===== src/rtl/pipelined_parallel_adder.sv =====
// pipelined_parallel_adder: WIDTH-bit add/subtract with the carry chain
// cut into STAGES registered chunks and valid/ready flow control.
module pipelined_parallel_adder #(
  parameter int WIDTH  = 8,
  parameter int STAGES = 2
) (
  input  logic             clk,
  input  logic             rst,
  input  logic             in_valid,
  output logic             in_ready,
  input  logic [WIDTH-1:0] in1,
  input  logic [WIDTH-1:0] in2,
  input  logic             cin,
  input  logic             sub,
  output logic             out_valid,
  input  logic             out_ready,
  output logic [WIDTH-1:0] sum,
  output logic             cout,
  output logic             ovf
);

  localparam int C = (STAGES > 0) ? WIDTH / STAGES : 1;

  if (WIDTH < 1 || STAGES < 1 || STAGES > WIDTH ||
      WIDTH % STAGES != 0) begin : g_bad
    $error("pipelined_parallel_adder: bad WIDTH/STAGES");
  end

  logic             adv;
  logic             ovf_n;
  logic             ovf_q;
  logic [WIDTH-1:0] qa [STAGES];
  logic [WIDTH-1:0] qb [STAGES];
  logic [WIDTH-1:0] qs [STAGES];
  logic             qc [STAGES];
  logic             qv [STAGES];

  // one global enable: a stalled output freezes every rank
  assign adv      = !out_valid || out_ready;
  assign in_ready = adv;

  for (genvar k = 0; k < STAGES; k++) begin : g_st
    logic [WIDTH-1:0] xa;
    logic [WIDTH-1:0] xb;
    logic [WIDTH-1:0] xs;
    logic             xc;
    logic             xv;
    logic [C:0]       r;
    logic [WIDTH-1:0] ns;

    if (k == 0) begin : g_in
      assign xa = in1;
      assign xb = sub ? ~in2 : in2;
      assign xs = '0;
      assign xc = cin;
      assign xv = in_valid;
    end else begin : g_fwd
      assign xa = qa[k-1];
      assign xb = qb[k-1];
      assign xs = qs[k-1];
      assign xc = qc[k-1];
      assign xv = qv[k-1];
    end

    assign r = {1'b0, xa[k*C +: C]}
             + {1'b0, xb[k*C +: C]}
             + (C+1)'(xc);

    always_comb begin
      ns = xs;
      ns[k*C +: C] = r[C-1:0];
    end

    // carry into the MSB column is recovered from its sum bit
    if (k == STAGES-1) begin : g_ovf
      assign ovf_n = xa[WIDTH-1] ^ xb[WIDTH-1]
                   ^ ns[WIDTH-1] ^ r[C];
    end

    always_ff @(posedge clk or posedge rst) begin
      if (rst) begin
        qv[k] <= 1'b0;
        qa[k] <= '0;
        qb[k] <= '0;
        qs[k] <= '0;
        qc[k] <= 1'b0;
      end else if (adv) begin
        qv[k] <= xv;
        qa[k] <= xa;
        qb[k] <= xb;
        qs[k] <= ns;
        qc[k] <= r[C];
      end
    end
  end

  always_ff @(posedge clk or posedge rst) begin
    if (rst) begin
      ovf_q <= 1'b0;
    end else if (adv) begin
      ovf_q <= ovf_n;
    end
  end

  logic unused_ok;
  assign unused_ok = ^{qa[STAGES-1], qb[STAGES-1]};

  assign out_valid = qv[STAGES-1];
  assign sum       = qs[STAGES-1];
  assign cout      = qc[STAGES-1];
  assign ovf       = ovf_q;

endmodule


===== config.mk =====
export PLATFORM = ihp-sg13g2
export DESIGN_NAME = pipelined_parallel_adder
export DESIGN_NICKNAME = d
export VERILOG_FILES = /design/src/rtl/pipelined_parallel_adder.sv
export SDC_FILE = /design/constraint.sdc
export NUM_CORES = 1
export LEC_CHECK = 0
export BUFFER_PORTS_ARGS = -buffer_cell sg13g2_buf_4
export CAP_MARGIN = 10
export CORE_MARGIN = 20
export CORE_UTILIZATION = 45
export CTS_CLUSTER_DIAMETER = 80
export DETAILED_ROUTE_END_ITERATION = 16
export HOLD_SLACK_MARGIN = 0.05
export PLACE_DENSITY = 0.69
export RECOVER_POWER = 50
export SLEW_MARGIN = 20
export SYNTH_ARGS = -nofsm -noshare
export SYNTH_HDL_FRONTEND = slang
export SYNTH_SLANG_ARGS = --single-unit

===== constraint.sdc =====
create_clock -name clk -period 1.41 [get_ports clk]
set_input_delay 0.141 -clock clk [delete_from_list [all_inputs] [get_ports clk]]
set_output_delay 0.141 -clock clk [all_outputs]
set_load 0.02 [all_outputs]

==> impl_metrics.sql, run 1 <==
INSERT INTO impl_metrics (metric_group, metric, value, unit) VALUES
('worst_setup_path', 'required_time_at_the_worst_slack_endpoint', '1480', 'ps'),
('power', 'power_report.internal_total', '0.00156', 'W'),
('worst_hold_path', 'timing.hold.worst.start', 'in1[7]', ''),
('floorplan', 'start_util', '49.0', '%'),
('drt', 'num_vias', '1053', ''),
('worst_setup_path', 'cp_max_fo', '5', ''),
('power', 'total_power', '0.00203', 'W'),
('synth', 'synth.mux.area_fraction', '6.67', '%'),
('sta', 'finalWorstSetupSlack', '313', 'ps'),
('worst_setup_path', 'setup.worst_path.start_class', 'flip-flop', ''),
('synth', 'netlist_instances', '145', ''),
('sta', 'timing.slew.headroom', '90.1', '%'),
('cts', 'cts-resized-gates', '0', ''),
('floorplan', 'number_of_tapcells', '0', ''),
('worst_hold_path', 'hold-path-endpoint', 'g_st[1].xa[7]', ''),
('synth', 'yosysUniqueCellTypes', '22', ''),
('finish', 'syn_to_final_growth', '22.6', '%'),
('synth', 'xor_xnor_fraction_of_synth_area', '13.0', '%'),
('synth', 'syn-cell-area', '2450', 'um^2'),
('power', 'ir_drop', '4.31', 'mV'),
('floorplan', 'floorplan.die_area', '12900', 'um^2'),
('finish', 'multi_input_area', '1140', 'um^2'),
('synth', 'synth_most_common_cell', 'sg13g2_dfrbpq_1', ''),
('cts', 'clk_transition_reported_paths', '50', 'ps'),
('synth', 'synth-compound-area-share', '11.6', '%'),
('drt', 'antenna_viol_nets_final', '0', ''),
('finish', 'layout.cells.non_filler', '191', ''),
('cts', 'clock_tree_from_tritoncts', 'done', ''),
('cts', 'clock-sinks', '25', ''),
('worst_setup_path', 'critPathArrivalTime', '1170', 'ps'),
('power', 'p_comb_share', '24.0', '%'),
('power', 'p_seq_share', '61.6', '%'),
('worst_setup_path', 'crit_path_end_kind', 'flip-flop', ''),
('sta', 'timing.final.setup_violations', '0', ''),
('synth', 'synth_simple_gate_area_share', '15.3', '%'),
('placed_design', 'place.detailed.instances', '183', ''),
('sta', 'skew', '6.14', 'ps'),
('sta', 'maxSlewViolCount', '0', ''),
('sta', 'final_critical_path_share_of_the_clock_period', '77.8', '%'),
('grt', 'overflow', '0', ''),
('grt', 'grt_util_all_layers', '4.93', '%'),
('cts', 'post_cts_setup_driven_buffer_insertion_count', '0', ''),
('power', 'net-switching-power', '0.000471', 'W'),
('cts', 'worst_skew_pair.late_latency', '200', 'ps'),
('synth', 'netlist.top_cell.by_area', 'sg13g2_dfrbpq_1', ''),
('run', 'maxCapViolations', '0', ''),
('synth', 'syn-num-nets', '167', ''),
('placed_design', 'portBuffers', '33', ''),
('sta', 'timing.fmax', '911', 'MHz'),
('finish', 'utilization', '60.1', '%'),
('drt', 'remaining_drc_errors', '0', ''),
('finish', 'finalNetCount', '212', ''),
('status', 'run_status', 'completed', ''),
('cts', 'cts_inserted_buffers', '5', ''),
('finish', 'fill_cells', '264', ''),
('synth', 'synth_top_area_share', '50.0', '%'),
('finish', 'post_route_cells_drive_above_1_share', '17.3', '%'),
('floorplan', 'pin_count', '34', ''),
('drt', 'drt_pass1_iterations', '4', ''),
('worst_setup_path', 'r2r.worst_path.cells', '6', ''),
('worst_setup_path', 'r2r_end', 'ovf', ''),
('finish', 'ff_latch_area', '1220', 'um^2'),
('drt', 'wire_per_inst', '22.6', 'um'),
('synth', 'synth_area_leaders', 'sg13g2_dfrbpq_1 (50%), sg13g2_xnor2_1 (10%), sg13g2_o21ai_1 (7.0%), sg13g2_mux2_1 (6.7%), sg13g2_nand2_1 (5.9%)', ''),
('synth', 'postSynthRegisterBits', '25', ''),
('drt', 'routed_wl', '4320', 'um'),
('cts', 'h-tree-depth', '2', ''),
('grt', 'antenna_found_initial', '0', ''),
('floorplan', 'floorplan.core_area', '5000', 'um^2'),
('cts', 'clk_path_buf_depth', '2', ''),
('drt', 'drt-vias-per-instance', '5.51', '');
-- state kept, by name, summed over array words and instances (netlist names) --
signal     cells
cout           1
g_st.xa        4
g_st.xb        4
g_st.xc        1
g_st.xs        4
g_st.xv        1
out_valid      1
ovf            1
sum            8
-- through the flow --
step | area (um^2) | hold slack, ps
after floorplan | 2450 | 237
after global placement | 2960 | 273
after detailed placement | 2960 | 270
after CTS | 3050 | 97.9
after global routing | 3000 | 103
final | 3000 | 101
-- power by group through the flow --
stage          combinational, W  clock, W  sequential (W)
6_report               0.000487  0.000292         0.00125
3_5_place_dp           0.000537         0         0.00126
2_1_floorplan          0.000249         0         0.00131
5_1_grt                0.000539  0.000329         0.00126
4_1_cts                0.000536  0.000300         0.00126
3_3_place_gp           0.000523         0         0.00126
-- layout make-up --
| type | instances | area share [%] |
|---|---|---|
| flip-flops and latches | 25 | 40.8 |
| inverters | 6 | 1.09 |
| repair buffers | 44 | 17.2 |
| clock inverters | 3 | 0.544 |
| clock buffers | 5 | 2.42 |
| multi-input cells | 108 | 38.0 |
-- worst max-delay path by stage --
stage / slack [ps] / to / startpoint / cells past startpoint
4_1_cts: 320 / ovf / g_st[1].xc / 6
2_1_floorplan: 420 / ovf / g_st[1].xc / 6
5_1_grt: 190 / ovf / g_st[1].xb[4] / 6
3_5_place_dp: 340 / ovf / g_st[1].xc / 6
6_report: 310 / ovf / g_st[1].xc / 6
3_3_place_gp: 380 / ovf / g_st[1].xc / 6
-- kinds of logic after synthesis --
family / after synthesis
AO/OA/AOI/OAI: 30
multiplexers: 9
AND/OR/NAND/NOR: 47
buffers and inverters: 12
flip-flops: 25
XOR/XNOR: 22
-- critical path: stages, from the launching register on --
cell and delay, ps:
sg13g2_dfrbpq_1 240, sg13g2_a21oi_2 100, sg13g2_o21ai_1 100, sg13g2_o21ai_1 150, sg13g2_a21oi_1 130, sg13g2_mux2_1 180
sg13g2_o21ai_1 70
-- cell usage in the layout (no fill, tap or decap) --
| master | instances |
|---|---|
| sg13g2_buf_4 | 31 |
| sg13g2_dfrbpq_1 | 25 |
| sg13g2_nand2_1 | 20 |
| sg13g2_o21ai_1 | 19 |
| sg13g2_xnor2_1 | 17 |
| sg13g2_buf_1 | 17 |
| sg13g2_nor2_1 | 12 |
| sg13g2_inv_1 | 9 |
| sg13g2_mux2_1 | 9 |
| sg13g2_a21oi_1 | 8 |
| sg13g2_xor2_1 | 5 |
| sg13g2_nand2b_1 | 3 |
| sg13g2_nand3_1 | 3 |
| sg13g2_nor2b_1 | 2 |
| sg13g2_and2_1 | 2 |
| sg13g2_nor3_1 | 2 |
| sg13g2_a22oi_1 | 1 |
| sg13g2_a21oi_2 | 1 |
| sg13g2_nor2_2 | 1 |
| sg13g2_or2_1 | 1 |
| sg13g2_a221oi_1 | 1 |
| sg13g2_nand3b_1 | 1 |
| sg13g2_dlygate4sd2_1 | 1 |
-- per-layer routing --
layer | track usage (%) | routed length [um] | up-vias
Metal1 | - | - | 593
Metal2 | 13.4 | 2410 | 440
Metal3 | 6.93 | 1760 | 20
Metal4 | 0.303 | 154 | 0
Metal5 | 0 | 0 | -
Power figures use the tool's default switching activity.
==> inputs of run 2 (changes only) <==
Settings changed: PLACE_DENSITY 0.69 to 0.72.
Clock period 1.41 ns to 0.89 ns, I/O delays scaled along.
==> run 2 against run 1 <==
The flow now finishes with violations (negative setup slack). Final area grew 8.2%. Core utilization grew 4.9 points. Critical path depth is the same. Wire length grew 7.5%. Maximum frequency grew 19%. Combinational power grew 89%. Critical path type unchanged.
==> impl_metrics.sql, run 2 (synthesis gave the netlist of run 1 again) <==
INSERT INTO impl_metrics (metric_group, metric, value, unit) VALUES
('drt', 'remaining_drc_errors', '0', ''),
('worst_setup_path', 'critPathArrivalTime', '990', 'ps'),
('grt', 'antenna_found_initial', '0', ''),
('placed_design', 'standard_cell_area_after_detailed_placement', '3080', 'um^2'),
('floorplan', 'placementRows', '18', ''),
('worst_setup_path', 'crit_path_frequent_cell', 'sg13g2_o21ai_1', ''),
('cts', 'cts.root.buffer_cell', 'sg13g2_buf_4', ''),
('floorplan', 'start_util', '49.0', '%'),
('drt', 'wire_per_inst', '22.5', 'um'),
('placed_design', 'dp_hpwl', '3740', 'um'),
('drt', 'wl_metal3', '1800', 'um'),
('placed_design', 'post-place-ws', '-46.1', 'ps'),
('grt', 'grt_pass1_vias', '1163', ''),
('sta', 'finalWorstSetupSlack', '-28.5', 'ps'),
('worst_setup_path', 'setup.worst_path.start_class', 'flip-flop', ''),
('worst_setup_path', 'crit_type', 'flip-flop to flip-flop', ''),
('drt', 'drt-metal2-wl', '2740', 'um'),
('worst_setup_path', 'path_delay_family', 'compound AO/OA/AOI/OAI gates', ''),
('finish', 'ff_latch_area', '1230', 'um^2'),
('worst_setup_path', 'crit_path_end_kind', 'flip-flop', ''),
('drt', 'routed_wl', '4650', 'um'),
('cts', 'h-tree-depth', '2', ''),
('floorplan', 'number_of_tapcells', '0', ''),
('finish', 'layout_commonest_cell', 'sg13g2_buf_4', ''),
('sta', 'worst-slew-pin-transition', '241', 'ps'),
('run', 'maxCapViolations', '0', ''),
('drt', 'drt-vias-per-instance', '5.66', ''),
('drt', 'wl_metal4', '107', 'um'),
('worst_setup_path', 'cp_max_fo', '4', ''),
('status', 'run_status', 'complete, but fails checks', ''),
('cts', 'clock_tree_from_tritoncts', 'done', ''),
('power', 'power.static_leakage', '133', 'nW'),
('floorplan', 'dieWidth', '114', 'um'),
('sta', 'pins_over_their_fanout_limit', '0', ''),
('grt', 'grt_first_pass_wirelength', '7570', 'um'),
('worst_setup_path', 'r2r.worst_path.cells', '6', ''),
('grt', 'grt_start_max_net_pins', '9', ''),
('finish', 'multi_input_area', '1140', 'um^2'),
('sta', 'timing.fmax', '1090', 'MHz'),
('placed_design', 'place.gp.congestion', '0.516', ''),
('finish', 'post_route_cells_drive_above_1_share', '24.2', '%'),
('finish', 'fill_cells', '254', ''),
('floorplan', 'floorplan.core_area', '5000', 'um^2'),
('cts', 'clock-sinks', '25', ''),
('sta', 'maxSlewViolCount', '0', ''),
('worst_setup_path', 'path_cells', 'a21oi_2 -> o21ai_1 -> o21ai_1 -> buf_2 -> a221oi_1 -> nand3b_1', ''),
('sta', 'timing.slew.headroom', '90.4', '%'),
('power', 'cellPowerDensity', '1040', 'nW/um^2'),
('sta', 'timing.final.setup_violations', '3', ''),
('worst_setup_path', 'cp.buffers_inverters', '1', ''),
('drt', 'num_vias', '1172', ''),
('worst_setup_path', 'critical-path-max-stage-delay', '210', 'ps'),
('worst_hold_path', 'hold_class', 'input pin to flip-flop', ''),
('floorplan', 'pin_count', '34', ''),
('finish', 'finalNetCount', '228', ''),
('floorplan', 'floorplan.die_area', '12900', 'um^2'),
('finish', 'layout.cells.most_common_list', 'sg13g2_buf_4 (35), sg13g2_dfrbpq_1 (23), sg13g2_nand2_1 (20), sg13g2_o21ai_1 (19), sg13g2_buf_1 (18)', ''),
('worst_setup_path', 'worst-path-stages', '6', ''),
('worst_setup_path', 'required_time_at_the_worst_slack_endpoint', '960', 'ps'),
('finish', 'insertedDiodeCount', '0', ''),
('finish', 'flip_flop_count_of_the_largest_register_all_copies_and_words_added', '8', ''),
('finish', 'finalInstanceArea', '3250', 'um^2'),
('worst_hold_path', 'timing.hold.worst_path_depth', '2', ''),
('cts', 'worst_skew_pair.late_latency', '190', 'ps'),
('sta', 'final_critical_path_share_of_the_clock_period', '103', '%'),
('grt', 'overflow', '0', ''),
('sta', 'unrepaired_setup_endpoints_after_global_routing', 'true', ''),
('floorplan', 'fp.dieH', '114', 'um'),
('drt', 'antenna_viol_nets_final', '0', ''),
('sta', 'timing.final.hold_violations', '0', ''),
('drt', 'drt_first_iter_violations', '50', ''),
('sta', 'min_period', '918', 'ps'),
('cts', 'cts_inserted_buffers', '5', ''),
('drt', 'drt_pass1_iterations', '4', ''),
('status', 'failing_checks', 'negative setup slack', ''),
('sta', 'skew', '4.28', 'ps'),
('worst_setup_path', 'critical-path-slowest-cell', 'sg13g2_dfrbpq_2', ''),
('grt', 'grt_util_all_layers', '5.40', '%'),
('placed_design', 'portBuffers', '33', ''),
('finish', 'syn_to_final_growth', '32.7', '%'),
('cts', 'clk_path_buf_depth', '2', ''),
('power', 'ir_drop', '10.8', 'mV'),
('cts', 'clk_transition_reported_paths', '50', 'ps');
## run 2: layer usage
| metal | vias to the layer above | part of all wire, % | global-route usage, % |
|---|---|---|---|
| Metal5 | - | 0 | 0 |
| Metal4 | 0 | 2.3 | 0 |
| Metal3 | 21 | 39 | 7.10 |
| Metal2 | 527 | 59 | 15.6 |
| Metal1 | 624 | - | - |
## run 2: metrics by stage
stage | instances | util, % | TNS, ps | power (W) | hold slack [ps]
4_1_cts | 205 | 64.9 | -48.2 | 0.00341 | 80.3
5_1_grt | 207 | 65.0 | -359 | 0.00353 | 77.8
3_3_place_gp | 194 | 61.7 | -10.7 | 0.00288 | 252
3_5_place_dp | 194 | 61.7 | -178 | 0.00291 | 253
6_report | 207 | 65.0 | -59.5 | 0.00336 | 88.9
2_1_floorplan | 145 | - | -120 | 0.00248 | 185
## run 2: power breakdown
group          internal, W  switching, W
clock network     0.000218      0.000241
registers          0.00187      0.000112
logic             0.000488      0.000430
total              0.00258      0.000783
## run 2: cell type report
class / count / share of cell area, %
repair buffers: 60 / 23.2
multi-input cells: 108 / 35.2
clock inverters: 3 / 0.503
flip-flops and latches: 25 / 37.8
clock buffers: 5 / 2.23
inverters: 6 / 1.06
## run 2: final timing paths
path                       startpoint             to  slack (ps)
max                        g_st[1].xc           cout         -30
min reg2reg                       ovf            ovf         280
max reg2reg                g_st[1].xc           cout         -30
max in group asynchronous         rst  g_st[1].xa[5]         240
min                            in1[6]  g_st[1].xa[6]          90
min in group asynchronous         rst      out_valid         340
## run 2: timing repair
item                                    CTS  global route
setup buffers                             1             2
endpoints found under the setup margin   11             7
hold buffers                              2             0
pin swaps                                 2             1
hold endpoints to repair                  2             0
resized for setup                         5             3
==> inputs of run 3 (changes only) <==
Settings changed: SETUP_SLACK_MARGIN from default to 0.3.
==> run 3 against run 2 <==
The flow still finishes with violations (negative setup slack). Combinational power up 60%. Maximum frequency fell by 19%. Critical path depth unchanged. Clock power increased by 2%. Die area did not move. Sequential share of layout area fell by 7.1 points. Global-route usage rose by 0.92 points. Count of clock-buffer cells in the layout stayed put. Register-to-register slack worse by 220 ps. Cell count increased by 9.2%. Core utilization is 16 points higher. Total power grew 19%. Largest power group unchanged.
==> impl_metrics.sql, run 3 (synthesis gave the netlist of run 1 again) <==
INSERT INTO impl_metrics (metric_group, metric, value, unit) VALUES
('status', 'run_status', 'complete, but fails checks', ''),
('status', 'failing_checks', 'negative setup slack', ''),
('floorplan', 'placementRows', '18', ''),
('power', 'swShare', '24.5', '%'),
('floorplan', 'pin_count', '34', ''),
('sta', 'finalWorstSetupSlack', '-244', 'ps'),
('power', 'p_comb_share', '36.9', '%'),
('placed_design', 'portBuffers', '33', ''),
('worst_setup_path', 'cp_max_fo', '4', ''),
('worst_setup_path', 'critPathArrivalTime', '1190', 'ps'),
('finish', 'post_route_cells_drive_above_1_share', '38.1', '%'),
('worst_setup_path', 'cp.buffers_inverters', '0', ''),
('sta', 'min_period', '1130', 'ps'),
('finish', 'syn_to_final_growth', '65.5', '%'),
('cts', 'clk_path_buf_depth', '2', ''),
('worst_setup_path', 'worst-path-stages', '6', ''),
('grt', 'grt_util_all_layers', '6.32', '%'),
('power', 'total_power', '0.00399', 'W'),
('drt', 'drt_pass1_iterations', '4', ''),
('power', 'power.clock.fraction', '11.7', '%'),
('drt', 'routed_wl', '6230', 'um'),
('sta', 'hold_slack', '84.0', 'ps'),
('sta', 'final_critical_path_share_of_the_clock_period', '127', '%'),
('drt', 'remaining_drc_errors', '0', ''),
('sta', 'timing.fmax', '881', 'MHz'),
('finish', 'insertedDiodeCount', '0', ''),
('worst_setup_path', 'critical_path.startpoint', 'g_st[1].xb[4]', ''),
('grt', 'grt_pass1_vias', '1284', ''),
('grt', 'grt_start_max_net_pins', '9', ''),
('sta', 'maxSlewViolCount', '0', ''),
('floorplan', 'fp.dieH', '114', 'um'),
('finish', 'layout.cells.non_filler', '226', ''),
('finish', 'layout_commonest_cell', 'sg13g2_buf_4', ''),
('drt', 'antenna_viol_nets_final', '0', ''),
('cts', 'cts_inserted_buffers', '5', ''),
('floorplan', 'floorplan.core_area', '5000', 'um^2'),
('drt', 'num_vias', '1340', ''),
('sta', 'timing.slew.headroom', '90.4', '%'),
('worst_hold_path', 'timing.hold.worst_path_depth', '2', ''),
('run', 'maxCapViolations', '0', ''),
('worst_setup_path', 'crit_path_end_kind', 'flip-flop', ''),
('drt', 'drt-vias-per-instance', '5.93', ''),
('worst_setup_path', 'worstReg2RegStart', 'g_st[1].xb[4]', ''),
('worst_setup_path', 'crit_path_frequent_cell', 'sg13g2_o21ai_1', ''),
('worst_setup_path', 'setup.worst_path.start_class', 'flip-flop', ''),
('drt', 'drt_first_iter_violations', '88', ''),
('power', 'p_seq_share', '51.4', '%'),
('placed_design', 'place.detailed.instances', '197', ''),
('cts', 'clk_transition_reported_paths', '50', 'ps'),
('worst_setup_path', 'path_delay_family', 'compound AO/OA/AOI/OAI gates', ''),
('drt', 'wl_metal3', '2290', 'um'),
('worst_setup_path', 'crit_type', 'flip-flop to flip-flop', ''),
('floorplan', 'floorplan.die_area', '12900', 'um^2'),
('grt', 'overflow', '0', ''),
('placed_design', 'post-place-ws', '-39.0', 'ps'),
('cts', 'cts.root.buffer_cell', 'sg13g2_buf_4', ''),
('finish', 'finalNetCount', '247', ''),
('cts', 'clock-sinks', '25', ''),
('placed_design', 'dp_hpwl', '3660', 'um'),
('sta', 'pins_over_their_fanout_limit', '0', ''),
('worst_setup_path', 'critical-path-max-stage-delay', '220', 'ps'),
('finish', 'ff_latch_area', '1240', 'um^2'),
('worst_setup_path', 'r2r.worst_path.cells', '6', ''),
('power', 'power_report.internal_total', '0.00301', 'W'),
('sta', 'timing.final.setup_violations', '6', ''),
('drt', 'drt-metal2-wl', '3500', 'um'),
('power', 'ir_drop', '6.08', 'mV'),
('drt', 'wl_metal4', '442', 'um'),
('worst_setup_path', 'required_time_at_the_worst_slack_endpoint', '950', 'ps'),
('drt', 'wire_per_inst', '27.6', 'um'),
('sta', 'timing.final.hold_violations', '0', ''),
('floorplan', 'dieWidth', '114', 'um'),
('sta', 'worst-slew-pin-transition', '240', 'ps'),
('power', 'net-switching-power', '0.000979', 'W'),
('worst_setup_path', 'critical-path-slowest-cell', 'sg13g2_dfrbpq_2', ''),
('sta', 'skew', '3.12', 'ps'),
('grt', 'antenna_found_initial', '0', ''),
('cts', 'worst_skew_pair.late_latency', '190', 'ps'),
('floorplan', 'number_of_tapcells', '0', ''),
('worst_hold_path', 'timing.hold.worst.start', 'in_valid', ''),
('sta', 'unrepaired_setup_endpoints_after_global_routing', 'true', ''),
('cts', 'clock_tree_from_tritoncts', 'done', ''),
('worst_hold_path', 'hold_class', 'input pin to flip-flop', ''),
('floorplan', 'start_util', '49.0', '%'),
('finish', 'multi_input_area', '1200', 'um^2'),
('finish', 'flip_flop_count_of_the_largest_register_all_copies_and_words_added', '8', ''),
('grt', 'grt_first_pass_wirelength', '8640', 'um'),
('finish', 'fill_cells', '186', ''),
('power', 'cellPowerDensity', '984', 'nW/um^2'),
('cts', 'h-tree-depth', '2', ''),
('placed_design', 'place.gp.congestion', '0.538', ''),
('power', 'power.static_leakage', '108', 'nW'),
('worst_setup_path', 'path_cells', 'o21ai_1 -> o21ai_1 -> o21ai_1 -> a21oi_1 -> mux2_1 -> o21ai_1', ''),
('finish', 'layout.cells.most_common_list', 'sg13g2_buf_4 (26), sg13g2_buf_1 (24), sg13g2_o21ai_1 (19), sg13g2_xnor2_1 (17), sg13g2_buf_8 (16)', '');
==> run 3: area by class of cell <==
type | count | area share (%)
Timing Repair Buffer | 79 | 36.4
Sequential cell | 25 | 30.7
Multi-Input combinational cell | 108 | 29.6
Clock buffer | 5 | 1.79
Inverter | 6 | 1.16
Clock inverter | 3 | 0.403
==> run 3: worst register-to-register path, stage by stage (launching register included) <==
cell             delay, ps
sg13g2_dfrbpq_2        220
sg13g2_o21ai_1          90
sg13g2_o21ai_1         160
sg13g2_o21ai_1         120
sg13g2_a21oi_1         110
sg13g2_mux2_1          190
sg13g2_o21ai_1         110
==> run 3: power by group through the flow <==
stage                     combinational (W)  sequential [W]  clock [W]
after floorplan                    0.000455         0.00208          0
after CTS                           0.00119         0.00201   0.000470
after detailed placement           0.000926         0.00201          0
after global routing                0.00156         0.00207   0.000520
after global placement             0.000906         0.00200          0
final                               0.00147         0.00205   0.000467
==> run 3: metrics by stage <==
stage	utilization (%)	instance area [um^2]	TNS [ps]
global route	81.1	4050	-1230
floorplan	-	2610	-56.7
detailed placement	63.1	3150	-97.8
finish	81.1	4050	-841
CTS	76.2	3810	-67.4
global placement	63.1	3150	-18.3
==> run 3: what timing repair did <==
item	in CTS	in global routing
hold buffers	2	0
setup buffers	10	9
gates resized for setup	45	21
endpoints found under the setup margin	31	37
pin swaps	7	4
hold endpoints to repair	2	0
==> run 3: layer usage <==
layer	part of all wire [%]	up-vias	GRT usage [%]
Metal2	56	629	17.9
Metal4	7.1	0	0.417
Metal1	-	660	-
Metal5	0	-	0
Metal3	37	51	8.30
==> run 3: final timing paths <==
kind | end | slack [ps]
worst max-delay path | ovf | -240
worst min-delay path | g_st[1].xv | 80
worst max register to register | ovf | -240
worst min register to register | g_st[1].xs[0] | 290
max in group asynchronous | g_st[1].xa[5] | 160
min in group asynchronous | g_st[1].xb[5] | 430
